[src/rtl/modport_counter_pkg.sv]
// Shared types and constants for the MOD-14 loadable up/down counter.
package counter_pkg;

    localparam int WIDTH   = 4;
    localparam int MODULUS = 14;
    localparam int MAX_CNT = MODULUS - 1;

    typedef logic [WIDTH-1:0] cnt_t;

    // Map any out-of-range value (14, 15) onto 0; legal values pass through.
    function automatic cnt_t legalise(cnt_t v);
        return (v > cnt_t'(MAX_CNT)) ? '0 : v;
    endfunction

endpackage : counter_pkg

[src/rtl/modport_counter_if.sv]
// Load/count control and count readback grouped as one bus.
// master: the block driving load/mode/data_in and watching the count.
// slave:  the counter itself.
interface counter_if;
    import counter_pkg::*;

    cnt_t data_in;
    logic load;
    logic mode;
    cnt_t data_out;

    modport master (
        output data_in,
        output load,
        output mode,
        input  data_out
    );

    modport slave (
        input  data_in,
        input  load,
        input  mode,
        output data_out
    );

endinterface : counter_if

[src/rtl/modport_counter_mod14_next_state.sv]
// Combinational next-count logic: load priority, up/down steps with
// explicit wrap compares, and recovery from illegal register contents.
module mod14_next_state
    import counter_pkg::*;
(
    input  cnt_t cur,
    input  cnt_t data_in,
    input  logic load,
    input  logic mode,
    output cnt_t nxt
);

    // Pick the next count from the current count and the control inputs.
    always_comb begin
        // NOTE: default assignment first so no path leaves nxt unassigned (no latch);
        // it also makes an X on load/mode fall through to "hold".
        nxt = cur;
        case ({load, mode})
            2'b10, 2'b11: nxt = legalise(data_in);
            2'b01: begin
                // Up: 13 wraps to 0; an illegal 14/15 is also pulled back to 0.
                if (cur >= cnt_t'(MAX_CNT)) nxt = '0;
                else                        nxt = cur + cnt_t'(1);
            end
            2'b00: begin
                // Down: 0 wraps to 13; an illegal 14/15 is pulled back to 0.
                if (cur == '0)                    nxt = cnt_t'(MAX_CNT);
                else if (cur > cnt_t'(MAX_CNT))   nxt = '0;
                else                              nxt = cur - cnt_t'(1);
            end
            default: nxt = cur;
        endcase
    end

endmodule : mod14_next_state

[src/rtl/modport_counter.sv]
// Loadable MOD-14 up/down counter. Loads or counts on every rising edge
// while out of reset; the count is held in a single register.
module modport_counter
    import counter_pkg::*;
(
    input  logic     clock,
    input  logic     rest,
    counter_if.slave bus
);

    cnt_t cnt_q;
    cnt_t cnt_d;

    mod14_next_state u_next (
        .cur     (cnt_q),
        .data_in (bus.data_in),
        .load    (bus.load),
        .mode    (bus.mode),
        .nxt     (cnt_d)
    );

    // Count register: asynchronous clear, otherwise take the next count.
    always_ff @(posedge clock or negedge rest) begin
        // NOTE: non-blocking assignment for state so every register samples
        // pre-edge values regardless of block ordering.
        if (!rest) cnt_q <= '0;
        else       cnt_q <= cnt_d;
    end

    assign bus.data_out = cnt_q;

endmodule : modport_counter

[src/flat_wrapper.sv]
// flat-port wrapper written by rule: the top's interface ports become plain ports
module modport_counter_flat import counter_pkg::*;
  (clock, rest, bus_data_in, bus_load, bus_mode, bus_data_out);
  counter_if bus_i ();
  input  logic clock;
  input  logic rest;
  input wire logic [$bits(bus_i.data_in)-1:0] bus_data_in;
  input wire logic [$bits(bus_i.load)-1:0] bus_load;
  input wire logic [$bits(bus_i.mode)-1:0] bus_mode;
  output wire logic [$bits(bus_i.data_out)-1:0] bus_data_out;
  assign bus_i.data_in = bus_data_in;
  assign bus_i.load = bus_load;
  assign bus_i.mode = bus_mode;
  assign bus_data_out = bus_i.data_out;
  modport_counter u_core (.clock(clock), .rest(rest), .bus(bus_i));
endmodule
[config.mk]
export PLATFORM = ihp-sg13g2
export DESIGN_NAME = modport_counter_flat
export DESIGN_NICKNAME = d
export VERILOG_FILES = /design/src/rtl/modport_counter_pkg.sv /design/src/rtl/modport_counter_if.sv /design/src/rtl/modport_counter_mod14_next_state.sv /design/src/rtl/modport_counter.sv /design/src/flat_wrapper.sv
export SDC_FILE = /design/constraint.sdc
export NUM_CORES = 1
export LEC_CHECK = 0
export ABC_AREA = 1
export BUFFER_PORTS_ARGS = -buffer_cell sg13g2_buf_4
export CORE_AREA = 20 20 83 86
export DETAILED_ROUTE_END_ITERATION = 7
export DIE_AREA = 0 0 103 106
export PLACE_DENSITY = 0.38
export SYNTH_ARGS = -nofsm -noshare
export SYNTH_HDL_FRONTEND = slang
export SYNTH_SLANG_ARGS = --single-unit
export TNS_END_PERCENT = 100
[constraint.sdc]
create_clock -name clock -period 0.8 [get_ports clock]
set_clock_uncertainty 0.1 [all_clocks]
set_input_delay 0.04 -clock clock [delete_from_list [all_inputs] [get_ports clock]]
set_output_delay 0.04 -clock clock [all_outputs]
set_load 0.05 [all_outputs]
# Yosys cells after proc, flatten, opt, wreduce, memory -nomap -nowiden
# Index checks and enable logic that the tools add are counted.
[word_totals] ff_bits=4 inputBits=8 output_inout_bits=4
[op_classes] add_sub_neg=2 n_lt_le_gt_ge=3 n_eq_ne=3 mux=5 n_reduce_logical=3
[ops] cell="4-bit 2-to-1 mux" n=4
[ops] cell="4-bit case mux with 3 select lines" n=1
[ops] cell="4-bit greater-than comparator (second input constant)" n=2
[ops] cell="4-bit by 1-bit adder with 4-bit output (second input constant)" n=1
[ops] cell="2-bit == test (second input constant)" n=2
[ops] cell="4-bit >= comparator (second input constant)" n=1
[ops] cell="4-bit zero test" n=1
[ops] cell="4-bit by 1-bit subtractor with 4-bit output (second input constant)" n=1
[ops] cell="2-bit by 1-bit == test with 1-bit output (second input constant)" n=1
[ops] cell="2-bit zero test" n=1
[ops] cell="2-bit OR reduction" n=1

# Depth between registers and ports, before layout
# Gate-level depths: netlist of run 1.
[depth] word_depth=4 depth_mapped=7

# Cells and area by module
# Synthesis of run 1 repeated with hierarchy kept, for this count alone.
[unflattened] cells_unflattened=46 area_unflattened_um2=571.5
[by_module_without_submodules] module="mod14_next_state" instances=1 cells_per_inst=42 area_each_um2=375.6
[by_module_without_submodules] module="modport_counter" instances=1 cells_per_inst=4 area_each_um2=196.0

# Worst setup path after synthesis of run 1
# OpenSTA, ideal clock, no wires.
[synth_timing] kind="register to register" startpoint="register u_core.cnt_q[0], in the netlist u_core.bus.data_out[0]" endpoint="register u_core.cnt_q[1], in the netlist u_core.bus.data_out[1]" setup_time_ns=0.120 t_arrival_ns=0.707 t_required_ns=0.580 setup_slack_ns=-0.127 stages_incl_launch_ff=6 n_path_buf=0 cell_sequence="dfrbpq_1 nand2_2 nor2b_1 nor2b_1 nor2b_1 nand2_1"
[synth_via] elab_chain_len=4 word_cells_on_any_way=9 classes_between="2 x add/sub; 2 x order compare; 4 x mux; 1 x reduce/logical"
[synth_rtl] element="start, declared" line="modport_counter.sv:11" source="cnt_t cnt_q;"
[synth_rtl] element="start signal, assigned" line="modport_counter.sv:27" source="else cnt_q <= cnt_d;"
[synth_rtl] element="4-bit by 1-bit subtractor with 4-bit output or 4-bit greater-than comparator (tied branches)" line="modport_counter_mod14_next_state.sv:29, modport_counter_mod14_next_state.sv:28"
[synth_rtl] element="4-bit 2-to-1 mux" line="modport_counter_mod14_next_state.sv:28" source="else if (cur > cnt_t'(MAX_CNT)) nxt = '0;"
[synth_rtl] element="4-bit 2-to-1 mux" line="modport_counter_mod14_next_state.sv:27" source="if (cur == '0) nxt = cnt_t'(MAX_CNT);"
[synth_rtl] element="4-bit case mux with 3 select lines *" line="modport_counter_mod14_next_state.sv:18" source="case ({load, mode})"
[synth_rtl] element="net u_core.cnt_d[1]" line="modport_counter.sv:12" source="cnt_t cnt_d;"
# Mark *: on every way through the listed nets, which the timed path passes. The rest lies on a longest branch.

# Worst setup path after layout of run 1
[layout_timing] startpoint="register u_core.cnt_q[1], in the netlist u_core.bus.data_out[1]" endpoint="register u_core.cnt_q[2], in the netlist u_core.bus.data_out[2]"
# The elaborated chain is that of the path after synthesis.

==> flow_summary.rst, run 1 <==
.. list-table::
   :header-rows: 1

   * - Metric
     - Value
   * - Final setup viols
     - 1
   * - Clock Power Share
     - 0.170
   * - Most frequent cells in the layout
     - 11 x sg13g2_buf_4, 8 x sg13g2_nand2_1, 6 x sg13g2_nor2b_1
   * - Final total power
     - 749 µW
   * - Sequential cell area fraction in the yosys report
     - 0.339
   * - Iteration-0 DRC count of the detailed router
     - 31
   * - Failing checks
     - setup timing
   * - Final Max Tran Viols
     - 0
   * - Max IR drop VDD
     - roughly 4.3 mV
   * - Fraction of final layout cells sized beyond drive strength 1
     - 0.448
   * - Outcome
     - complete, but fails checks
   * - Number of violations of the max-capacitance limit
     - 0
   * - Pin count of the biggest net entering global routing
     - 8
   * - Portion of netlist area occupied by mux cells
     - 0
   * - Port Buffer Count
     - 11
   * - Net switching power of the design
     - 234 µW
   * - Worst skew pair latency
     - 140 ps
   * - Total number of vias
     - 339
   * - Post-Syn Instances
     - 47
   * - Req. time, crit path
     - 720 ps
   * - Min cycle time layout
     - 812 ps
   * - LEAKAGE
     - approximately 0.19 µW
   * - CTS sink cnt
     - 4
   * - Warnings from Yosys
     - 1
   * - Count of distinct cell types in the synthesized netlist
     - 12
   * - DIE AREA
     - 10900 µm²
   * - Initial Utilization
     - 0.153
   * - Post-route Metal2 wirelength
     - around 630 µm
   * - Gr ovfl total
     - 0
   * - Final weighted congestion in routability-driven placement
     - 0.487
   * - Post-detailed-route via-to-cell ratio
     - around 5.1
   * - Post-Layout Cell Count
     - 67
   * - Area grow syn2layout
     - 45.8%
   * - Y dimension of the die
     - around 110 µm
   * - Placement row count
     - 16
   * - Post-route DRC
     - 0
   * - Slowest cell on crit path
     - sg13g2_dfrbpq_2
   * - Clock input transition at the sequential cells of the worst setup and hold paths
     - 30 ps
   * - Number of antenna violations at the first check in global routing
     - 0
   * - Startpoint Class
     - register
   * - Smallest hold slack
     - 5.11 ps
   * - Number of global-route vias before repair
     - 382
   * - Gr usage total
     - 0.0189
   * - Share of the synthesized area in the top cell type
     - 0.339
   * - Pre-CTS setup slack
     - 23.4 ps
   * - Simple-gate share of the synthesized area
     - 0.502
   * - Total routed wirelength
     - 1.29 mm
   * - Crit path max-delay family
     - flip-flops
   * - CTS tree
     - built
   * - Period utilization
     - 1.02
   * - Fmax
     - 1230 MHz
   * - Combinational family with the most area after synthesis
     - simple AND/OR/NAND/NOR gates
   * - Power per Cell Area
     - 888 nW/µm²
   * - Cell type with the highest aggregate area in the netlist
     - sg13g2_dfrbpq_1
   * - Num tapcells
     - 0
   * - Maximum fanout count along the critical path
     - 4
   * - Most common cell type on the critical path
     - sg13g2_nand2_1
   * - Worst stage delay on the critical path
     - 200 ps
   * - Final Util
     - 0.224
   * - Total placed cells including tap cells
     - 59
   * - Series of cell instances along the critical path
     - nor2_2, buf_1, xnor2_1, nand2_1, nand2_1
   * - Setup crit end kind
     - register
   * - Combinational power share
     - 0.375
   * - Design internal power
     - about 510 µW
   * - Hold Fails Final Rpt
     - 0
   * - Synthesized flop and latch total
     - 4
   * - Drt pass-1 iters
     - 2
   * - Mean routed wirelength per cell
     - 19.2 µm
   * - Share of the synthesized netlist area taken by xor and xnor gates
     - 0.0752
   * - Net count reported at finish
     - a little under 80
   * - Bufs on Longest Clock Path
     - 2
   * - Core box area
     - 3770 µm²
   * - Crit path DAT
     - 730 ps
   * - Transition time at the pin with the least slew margin
     - 121 ps
   * - Worst min-delay path class
     - primary input to register
   * - Synthesized-area fraction occupied by ao, oa, aoi and oai cells
     - 0.0313
   * - Worst slew margin
     - 0.952
   * - Depth of the CTS H-tree
     - 1
   * - Amount of wire on Metal4 after detailed routing
     - 0 µm
   * - Setup slack after layout
     - -12.5 ps
   * - Wire length of the first global-routing pass
     - 2.20 mm
   * - Antenna Nets Post-Route
     - 0
   * - Number of antenna repair diodes
     - 0
   * - Area of the mapped netlist
     - 579 µm²
   * - I/O pin count
     - 12
   * - Crit path buffers/inverters
     - 1
   * - Sw Share
     - 0.313
   * - Synthesized area per cell
     - 12.3 µm²
   * - Die span in x
     - 103 µm
   * - Root Buffer
     - sg13g2_buf_2
   * - Most common library cell in the layout ignoring fill and taps
     - sg13g2_buf_4
   * - Synth Net Count
     - 55
   * - Critical Setup Path Class
     - register to register
   * - TritonCTS buffer count
     - 3
   * - Metal3 routed wirelength
     - 654 µm
   * - DP HPWL
     - 1.04 mm
   * - Flip-flop count of the largest register after layout
     - 4
   * - Setup repair after global routing missed its margin
     - true
   * - Max-fanout violation count
     - 0
   * - Sequential power share
     - 0.455
   * - Biggest area contributors in the synthesized netlist
     - sg13g2_dfrbpq_1 34%, sg13g2_nand2_1 10%, sg13g2_nand2_2 9.4%, sg13g2_nor2b_1 9.4%, sg13g2_nor2_1 8.8%
worst paths after layout:
path                                         from  cells after the start                     end  slack, ps
setup / recovery           u_core.bus.data_out[1]                      5  u_core.bus.data_out[2]        -10
hold / removal                           bus_load                      3  u_core.bus.data_out[0]          5
setup reg to reg           u_core.bus.data_out[1]                      5  u_core.bus.data_out[2]        -10
hold reg to reg            u_core.bus.data_out[0]                      1  u_core.bus.data_out[0]        220
max in group asynchronous                    rest                      2  u_core.bus.data_out[3]        220
min in group asynchronous                    rest                      2  u_core.bus.data_out[1]        360
per-stage QoR:
stage | setup TNS (ps) | instance area (µm²)
after CTS | 0 | 815
after detailed placement | 0 | 755
after global placement | 0 | 755
after global routing | -157 | 844
after floorplan | -24.0 | 588
final | -12.5 | 844
cell usage after synthesis, drive strengths merged:
cell type  instances
nor2               8
o21ai              2
nand3              5
nand2             13
nor3               1
dfrbpq             4
nor2b              6
inv                5
xnor2              3
cell families after synthesis:
logic type / count (synthesis)
buffers and inverters: 5
and+or+nand+nor: 33
DFF: 4
xor gates and xnor gates: 3
AOI/OAI and AO/OA: 2
worst min-delay path, stage by stage:
cell and delay [ps]:
sg13g2_buf_4 70, sg13g2_nand3_1 50, sg13g2_o21ai_1 40
power groups by stage:
stage	clock network, µW	registers [µW]	logic, µW
floorplan	0	399	110
global placement	0	343	260
detailed placement	0	344	257
CTS	131	342	265
global route	141	344	308
finish	127	341	281
routing by layer:
layer,GRT usage,share of wire
Metal2,0.0446,0.49
Metal3,0.0326,0.51
Metal4,0,0
Metal5,0,0
timing repair:
item	4_1_cts	5_1_grt
endpoints found under the hold margin	5	0
setup buffers	0	3
endpoints found under the setup margin	0	3
resized for setup	0	2
hold buffers	2	0
layout make-up:
| type | count | area (µm²) |
|---|---|---|
| flip-flops and latches | 4 | 203 |
| clock buffers | 3 | 27.2 |
| multi-input cells | 38 | 359 |
| inverters | 5 | 32.7 |
| fillers | 274 | 2930 |
| repair buffers | 17 | 221 |
(Power assumes the default switching activity.)
==> run 2: changes to the inputs <==
--- a/config.mk
+++ b/config.mk
@@ -10,7 +10,7 @@
 export CORE_AREA = 20 20 83 86
 export DETAILED_ROUTE_END_ITERATION = 7
 export DIE_AREA = 0 0 103 106
-export PLACE_DENSITY = 0.38
+export PLACE_DENSITY = 0.3
 export SYNTH_ARGS = -nofsm -noshare
 export SYNTH_HDL_FRONTEND = slang
 export SYNTH_SLANG_ARGS = --single-unit
==> flow_summary.rst, run 2 (synthesized netlist as in run 1, its figures left out) <==
.. list-table::
   :header-rows: 1

   * - Metric
     - Value
   * - CTS tree
     - built (unchanged)
   * - Post-route Metal2 wirelength
     - 750 µm (was 632 µm)
   * - Area grow syn2layout
     - 52.0% (was 45.8%)
   * - Outcome
     - finished, final reports clean (was complete, but fails checks)
   * - Amount of wire on Metal4 after detailed routing
     - 0 µm (unchanged)
   * - Pin count of the biggest net entering global routing
     - 8 (unchanged)
   * - Iteration-0 DRC count of the detailed router
     - 12 (was 31)
   * - Metal3 routed wirelength
     - 614 µm (was 654 µm)
   * - Hold Fails Final Rpt
     - 0 (unchanged)
   * - Mean routed wirelength per cell
     - 19.2 µm (about the same)
   * - Crit path DAT
     - 700 ps (was 730 ps)
   * - Most frequent cells in the layout
     - 11 x sg13g2_buf_4, 8 x sg13g2_buf_1, 7 x sg13g2_nand2_1 (was 11 x sg13g2_buf_4, 8 x sg13g2_nand2_1, 6 x sg13g2_nor2b_1)
   * - Post-route DRC
     - 0 (unchanged)
   * - Number of antenna violations at the first check in global routing
     - 0 (unchanged)
   * - Wire length of the first global-routing pass
     - 2.15 mm (was 2.20 mm)
   * - Gr usage total
     - 0.0194 (was 0.0189)
   * - Power per Cell Area
     - 853 nW/µm² (was 888 nW/µm²)
   * - DIE AREA
     - 10900 µm² (unchanged)
   * - Worst skew pair latency
     - 140 ps (about the same)
   * - Final Max Tran Viols
     - 0 (unchanged)
   * - Fraction of final layout cells sized beyond drive strength 1
     - 0.451 (was 0.448)
   * - Maximum fanout count along the critical path
     - 5 (was 4)
   * - Pre-CTS setup slack
     - -0.934 ps (was 23.4 ps)
   * - Sequential cell area
     - 203 µm² (unchanged)
   * - Number of global-route vias before repair
     - 344 (was 382)
   * - Final weighted congestion in routability-driven placement
     - 0.504 (was 0.487)
   * - Multi-input gate area in the final layout
     - 367 µm² (was 359 µm²)
   * - Port Buffer Count
     - 11 (unchanged)
   * - Min cycle time layout
     - 773 ps (was 812 ps)
   * - Worst min-delay path class
     - primary input to register (unchanged)
   * - DP HPWL
     - 1.15 mm (was 1.04 mm)
   * - Bufs on Longest Clock Path
     - 2 (unchanged)
   * - Post-detailed-route via-to-cell ratio
     - 4.46 (was 5.06)
   * - Flip-flop count of the largest register after layout
     - 4 (unchanged)
   * - Net count reported at finish
     - 81 (was 77)
   * - Initial Utilization
     - 0.153 (unchanged)
   * - Antenna Nets Post-Route
     - 0 (unchanged)
   * - Y dimension of the die
     - 106 µm (unchanged)
   * - CTS sink cnt
     - 4 (unchanged)
   * - Core box area
     - 3770 µm² (unchanged)
   * - Setup repair after global routing missed its margin
     - true (unchanged)
   * - LEAKAGE
     - 0.184 µW (was 0.187 µW)
   * - Worst slew margin
     - 0.941 (was 0.952)
   * - Critical Setup Path Class
     - register to register (unchanged)
   * - Smallest hold slack
     - 19.6 ps (was 5.11 ps)
   * - Gr ovfl total
     - 0 (unchanged)
   * - I/O pin count
     - 12 (unchanged)
   * - Num tapcells
     - 0 (unchanged)
   * - Transition time at the pin with the least slew margin
     - 148 ps (was 121 ps)
   * - Drt pass-1 iters
     - 3 (was 2)
   * - Die span in x
     - 103 µm (unchanged)
   * - Max-fanout violation count
     - 0 (unchanged)
   * - Total number of vias
     - 317 (was 339)
   * - Fmax
     - 1290 MHz (was 1230 MHz)
   * - Depth of the CTS H-tree
     - 1 (unchanged)
   * - Depth of the worst register-to-register path
     - 5 (unchanged)
   * - TritonCTS buffer count
     - 3 (unchanged)
   * - Placement row count
     - 16 (unchanged)
   * - Setup crit end kind
     - register (unchanged)
   * - Clock input transition at the sequential cells of the worst setup and hold paths
     - 30 ps (about the same)
   * - Total routed wirelength
     - 1.36 mm (was 1.29 mm)
   * - Most common library cell in the layout ignoring fill and taps
     - sg13g2_buf_4 (unchanged)
   * - Req. time, crit path
     - 720 ps (about the same)
   * - FILL cells
     - 280 (was 274)
   * - Number of violations of the max-capacitance limit
     - 0 (unchanged)
   * - Root Buffer
     - sg13g2_buf_2 (unchanged)
   * - Final setup viols
     - 0 (was 1)
   * - Max IR drop VDD
     - 3.43 mV (was 4.29 mV)
   * - Number of antenna repair diodes
     - 0 (unchanged)
   * - Startpoint Class
     - register (unchanged)
   * - Setup slack after layout
     - 26.6 ps (was -12.5 ps)
   * - Period utilization
     - 0.967 (was 1.02)
   * - Depth of the worst hold-timing path
     - 3 (unchanged)
-- run 2: changes by cell type in the layout (fill, tap and decap cells not counted), sizes merged --
cell  previous run  this run
buf             18        22
-- run 2: cell type report --
class	instances	share of cell area
Clock buffer	3	0.0309
Timing Repair Buffer	21	0.285
Inverter	5	0.0371
Sequential cell	4	0.231
Multi-Input combinational cell	38	0.416
-- run 2: path summary, 6_finish.rpt --
check / slack [ps] / startpoint / to
max: 30 / u_core.bus.data_out[0] / u_core.bus.data_out[2]
min: 20 / bus_load / u_core.bus.data_out[0]
max reg2reg: 30 / u_core.bus.data_out[0] / u_core.bus.data_out[2]
min reg2reg: 280 / u_core.bus.data_out[0] / u_core.bus.data_out[0]
max in group asynchronous: 210 / rest / u_core.bus.data_out[1]
min in group asynchronous: 370 / rest / u_core.bus.data_out[2]
-- run 2: repair_timing --
action,4_1_cts,5_1_grt
hold buffers,2,0
hold endpoints to repair,5,0
gates resized for setup,0,4
setup endpoints to repair,1,3
pin swaps,1,4
setup buffers,2,4
-- run 2: routing by layer --
layer / vias up / part of all wire / track usage
Metal2: 120 / 0.55 / 0.0483
Metal5: - / 0 / 0
Metal3: 0 / 0.45 / 0.0316
Metal1: 197 / - / -
Metal4: 0 / 0 / 0
-- run 2: worst max-delay path: stages, from the launching register on --
cell and delay (ps):
sg13g2_dfrbpq_2 200, sg13g2_nor2_2 90, sg13g2_buf_1 90, sg13g2_xnor2_1 80, sg13g2_nand2_1 60, sg13g2_nand2_1 30
-- run 2: per-stage QoR --
stage                util  std cells  TNS (ps)  power (µW)  cell area (µm²)
finish              0.233         71         0         751              880
global placement    0.202         60     -17.9         610              762
detailed placement  0.202         60    -0.934         606              762
global route        0.233         71      -127         795              880
CTS                 0.222         67         0         743              836
floorplan               -         47     -24.0         509              588
-- run 2: where the power goes --
group          switching, µW  internal (µW)  total [µW]
Clock                   49.1           73.0         122
Sequential              21.3            319         340
Combinational            158            131         289
Total                    228            522         751
==> run 3: changes to the inputs <==
--- a/config.mk
+++ b/config.mk
@@ -6,10 +6,10 @@
 export NUM_CORES = 1
 export LEC_CHECK = 0
 export ABC_AREA = 1
-export BUFFER_PORTS_ARGS = -buffer_cell sg13g2_buf_4
 export CORE_AREA = 20 20 83 86
 export DETAILED_ROUTE_END_ITERATION = 7
 export DIE_AREA = 0 0 103 106
+export DONT_BUFFER_PORTS = 1
 export PLACE_DENSITY = 0.3
 export SYNTH_ARGS = -nofsm -noshare
 export SYNTH_HDL_FRONTEND = slang
==> flow_summary.rst, run 3 (synthesized netlist as in run 1, its figures left out) <==
.. list-table::
   :header-rows: 1

   * - Metric
     - Value
   * - Hold Fails Final Rpt
     - 0 (unchanged)
   * - Max-fanout violation count
     - 0 (unchanged)
   * - Post-route DRC
     - 0 (unchanged)
   * - Slowest cell on crit path
     - sg13g2_dfrbpq_2 (unchanged)
   * - CTS sink cnt
     - 4 (unchanged)
   * - DP HPWL
     - 1.08 mm (was 1.15 mm)
   * - Pre-CTS setup slack
     - 7.65 ps (was -0.934 ps)
   * - Most common cell type on the critical path
     - sg13g2_nand2_1 (unchanged)
   * - Startpoint Class
     - register (unchanged)
   * - Period utilization
     - 0.988 (was 0.967)
   * - Die span in x
     - 103 µm (unchanged)
   * - Port Buffer Count
     - 0 (was 11)
   * - Final weighted congestion in routability-driven placement
     - 0.500 (was 0.504)
   * - Critical Setup Path Class
     - register to register (unchanged)
   * - Setup crit end kind
     - register (unchanged)
   * - Flip-flop count of the largest register after layout
     - 4 (unchanged)
   * - Worst R2R Setup Slack
     - 9 ps (was 30 ps)
   * - Req. time, crit path
     - 720 ps (about the same)
   * - Placement row count
     - 16 (unchanged)
   * - Top layer reached by signal wires
     - Metal3 (unchanged)
   * - Series of cell instances along the critical path
     - nor2_2, nand2_2, xnor2_1, nand2_1, nand2_1 (was nor2_2, buf_1, xnor2_1, nand2_1, nand2_1)
   * - Startpoint of the worst-slack reg-to-reg timing path
     - u_core.bus.data_out[0] (unchanged)
   * - Gr ovfl total
     - 0 (unchanged)
   * - Final Max Tran Viols
     - 0 (unchanged)
   * - Root Buffer
     - sg13g2_buf_2 (unchanged)
   * - Post-route Metal2 wirelength
     - 652 µm (was 750 µm)
   * - Initial Utilization
     - 0.153 (unchanged)
   * - Antenna Nets Post-Route
     - 0 (unchanged)
   * - Final instance area
     - 751 µm² (was 880 µm²)
   * - LEAKAGE
     - 0.189 µW (was 0.184 µW)
   * - Min cycle time layout
     - 791 ps (was 773 ps)
   * - FILL cells
     - 288 (was 280)
   * - Worst slew margin
     - 0.913 (was 0.941)
   * - Number of violations of the max-capacitance limit
     - 0 (unchanged)
   * - Metal3 routed wirelength
     - 603 µm (was 614 µm)
   * - Max IR drop VDD
     - 1.17 mV (was 3.43 mV)
   * - Amount of wire on Metal4 after detailed routing
     - 0 µm (unchanged)
   * - CTS tree
     - built (unchanged)
   * - Number of antenna repair diodes
     - 0 (unchanged)
   * - I/O pin count
     - 12 (unchanged)
   * - Depth of the CTS H-tree
     - 1 (unchanged)
   * - Num tapcells
     - 0 (unchanged)
   * - Setup repair after global routing missed its margin
     - true (unchanged)
   * - Most frequent cells in the layout
     - 8 x sg13g2_nand2_1, 6 x sg13g2_nor2b_1, 6 x sg13g2_nor2_1, 6 x sg13g2_buf_1 (was 11 x sg13g2_buf_4, 8 x sg13g2_buf_1, 7 x sg13g2_nand2_1)
   * - Mean routed wirelength per cell
     - 20.2 µm (was 19.2 µm)
   * - Post-detailed-route via-to-cell ratio
     - 4.77 (was 4.46)
   * - Number of logic stages on the critical path including buffering
     - 5 (unchanged)
   * - Net count reported at finish
     - 72 (was 81)
   * - Worst stage delay on the critical path
     - 200 ps (about the same)
   * - Worst setup startpoint
     - u_core.bus.data_out[0] (unchanged)
   * - Number of global-route vias before repair
     - 347 (was 344)
   * - Worst min-delay path class
     - primary input to register (unchanged)
   * - TritonCTS buffer count
     - 3 (unchanged)
   * - Total routed wirelength
     - 1.26 mm (was 1.36 mm)
   * - Clock input transition at the sequential cells of the worst setup and hold paths
     - 30 ps (about the same)
   * - Transition time at the pin with the least slew margin
     - 219 ps (was 148 ps)
   * - Reg-to-Reg End
     - u_core.bus.data_out[3] (was u_core.bus.data_out[2])
   * - Crit path DAT
     - 710 ps (was 700 ps)
   * - Number of antenna violations at the first check in global routing
     - 0 (unchanged)
   * - Bufs on Longest Clock Path
     - 2 (unchanged)
   * - Crit path max-delay family
     - simple AND/OR/NAND/NOR gates (was flip-flops)
   * - Core box area
     - 3770 µm² (unchanged)
   * - End point of the critical path
     - u_core.bus.data_out[3] (was u_core.bus.data_out[2])
   * - Gr usage total
     - 0.0188 (was 0.0194)
   * - Iteration-0 DRC count of the detailed router
     - 13 (was 12)
   * - Outcome
     - finished, final reports clean (unchanged)
   * - Most common library cell in the layout ignoring fill and taps
     - sg13g2_nand2_1 (was sg13g2_buf_4)
   * - Drt pass-1 iters
     - 2 (was 3)
   * - Pin count of the biggest net entering global routing
     - 6 (was 8)
   * - Wire length of the first global-routing pass
     - 2.15 mm (about the same)
   * - Maximum fanout count along the critical path
     - 5 (unchanged)
   * - Worst skew pair latency
     - 130 ps (was 140 ps)
   * - Area grow syn2layout
     - 29.8% (was 52.0%)
   * - Depth of the worst register-to-register path
     - 5 (unchanged)
   * - Crit path buffers/inverters
     - 0 (was 1)
   * - Final setup viols
     - 0 (unchanged)
   * - DIE AREA
     - 10900 µm² (unchanged)
   * - Fmax
     - 1260 MHz (was 1290 MHz)
   * - Y dimension of the die
     - 106 µm (unchanged)
   * - Setup slack after layout
     - 9.46 ps (was 26.6 ps)
   * - Fraction of final layout cells sized beyond drive strength 1
     - 0.323 (was 0.451)
   * - Total number of vias
     - 296 (was 317)
   * - Power per Cell Area
     - 936 nW/µm² (was 853 nW/µm²)
   * - Instance area at placement
     - 624 µm² (was 762 µm²)
[run 3: changes by cell type in the layout (fill, tap and decap cells not counted)]
| cell | previous run | this run |
|---|---|---|
| sg13g2_buf_4 | 11 | 1 |
| sg13g2_buf_1 | 8 | 6 |
| sg13g2_dlygate4sd3_1 | 2 | 4 |
| sg13g2_buf_2 | 3 | 4 |
| sg13g2_nand2_1 | 7 | 8 |
| sg13g2_nand2_2 | 6 | 5 |
| sg13g2_nor2_1 | 5 | 6 |
| sg13g2_nor2_2 | 3 | 2 |
| sg13g2_nor2b_1 | 5 | 6 |
| sg13g2_nor2b_2 | 1 | 0 |
[run 3: per-layer routing]
metal,vias to the layer above,GRT usage
Metal1,178,-
Metal2,118,0.0460
Metal5,-,0
Metal4,0,0
Metal3,0,0.0313
[run 3: where the power goes]
part           switching (µW)  internal [µW]
Sequential               22.5            319
Clock                    46.8           73.0
Combinational             146           96.6
Total                     215            488
[run 3: worst min-delay path, stage by stage]
cell and delay (ps):
sg13g2_nand3_1 30, sg13g2_nor2b_1 90, sg13g2_nand2_1 50
[run 3: final cells by class]
class | instances | area [µm²] | area share
clock buffer | 3 | 27.2 | 0.0362
inverter | 5 | 32.7 | 0.0435
multi-input combinational | 38 | 356 | 0.473
sequential | 4 | 203 | 0.271
timing repair buffer | 12 | 132 | 0.176
[run 3: timing repair]
action | in CTS | in global routing
endpoints found under the setup margin | 2 | 4
hold endpoints to repair | 8 | 0
resized for setup | 2 | 2
gates cloned | 0 | 0
setup buffers | 1 | 2
pin swaps | 2 | 3
hold buffers | 4 | 0
[run 3: worst min path at each step]
stage	start	end	slack (ps)	cells after the start
after floorplan	rest	u_core.bus.data_out[0]	40	0
after global placement	rest	u_core.bus.data_out[2]	40	0
after detailed placement	rest	u_core.bus.data_out[1]	40	0
after CTS	bus_load	u_core.bus.data_out[1]	20	3
after global routing	bus_load	u_core.bus.data_out[2]	50	3
final	bus_load	u_core.bus.data_out[1]	20	3
[run 3: per-stage QoR]
stage                     TNS [ps]  power [µW]  instances   util  hold slack [ps]
after detailed placement         0         556         52  0.165             39.7
final                            0         703         62  0.199             19.2
after floorplan              -24.0         509         47      -             37.1
after CTS                        0         703         60  0.193             19.1
after global placement       -7.13         560         52  0.165             39.9
after global routing          -130         752         62  0.199             48.9
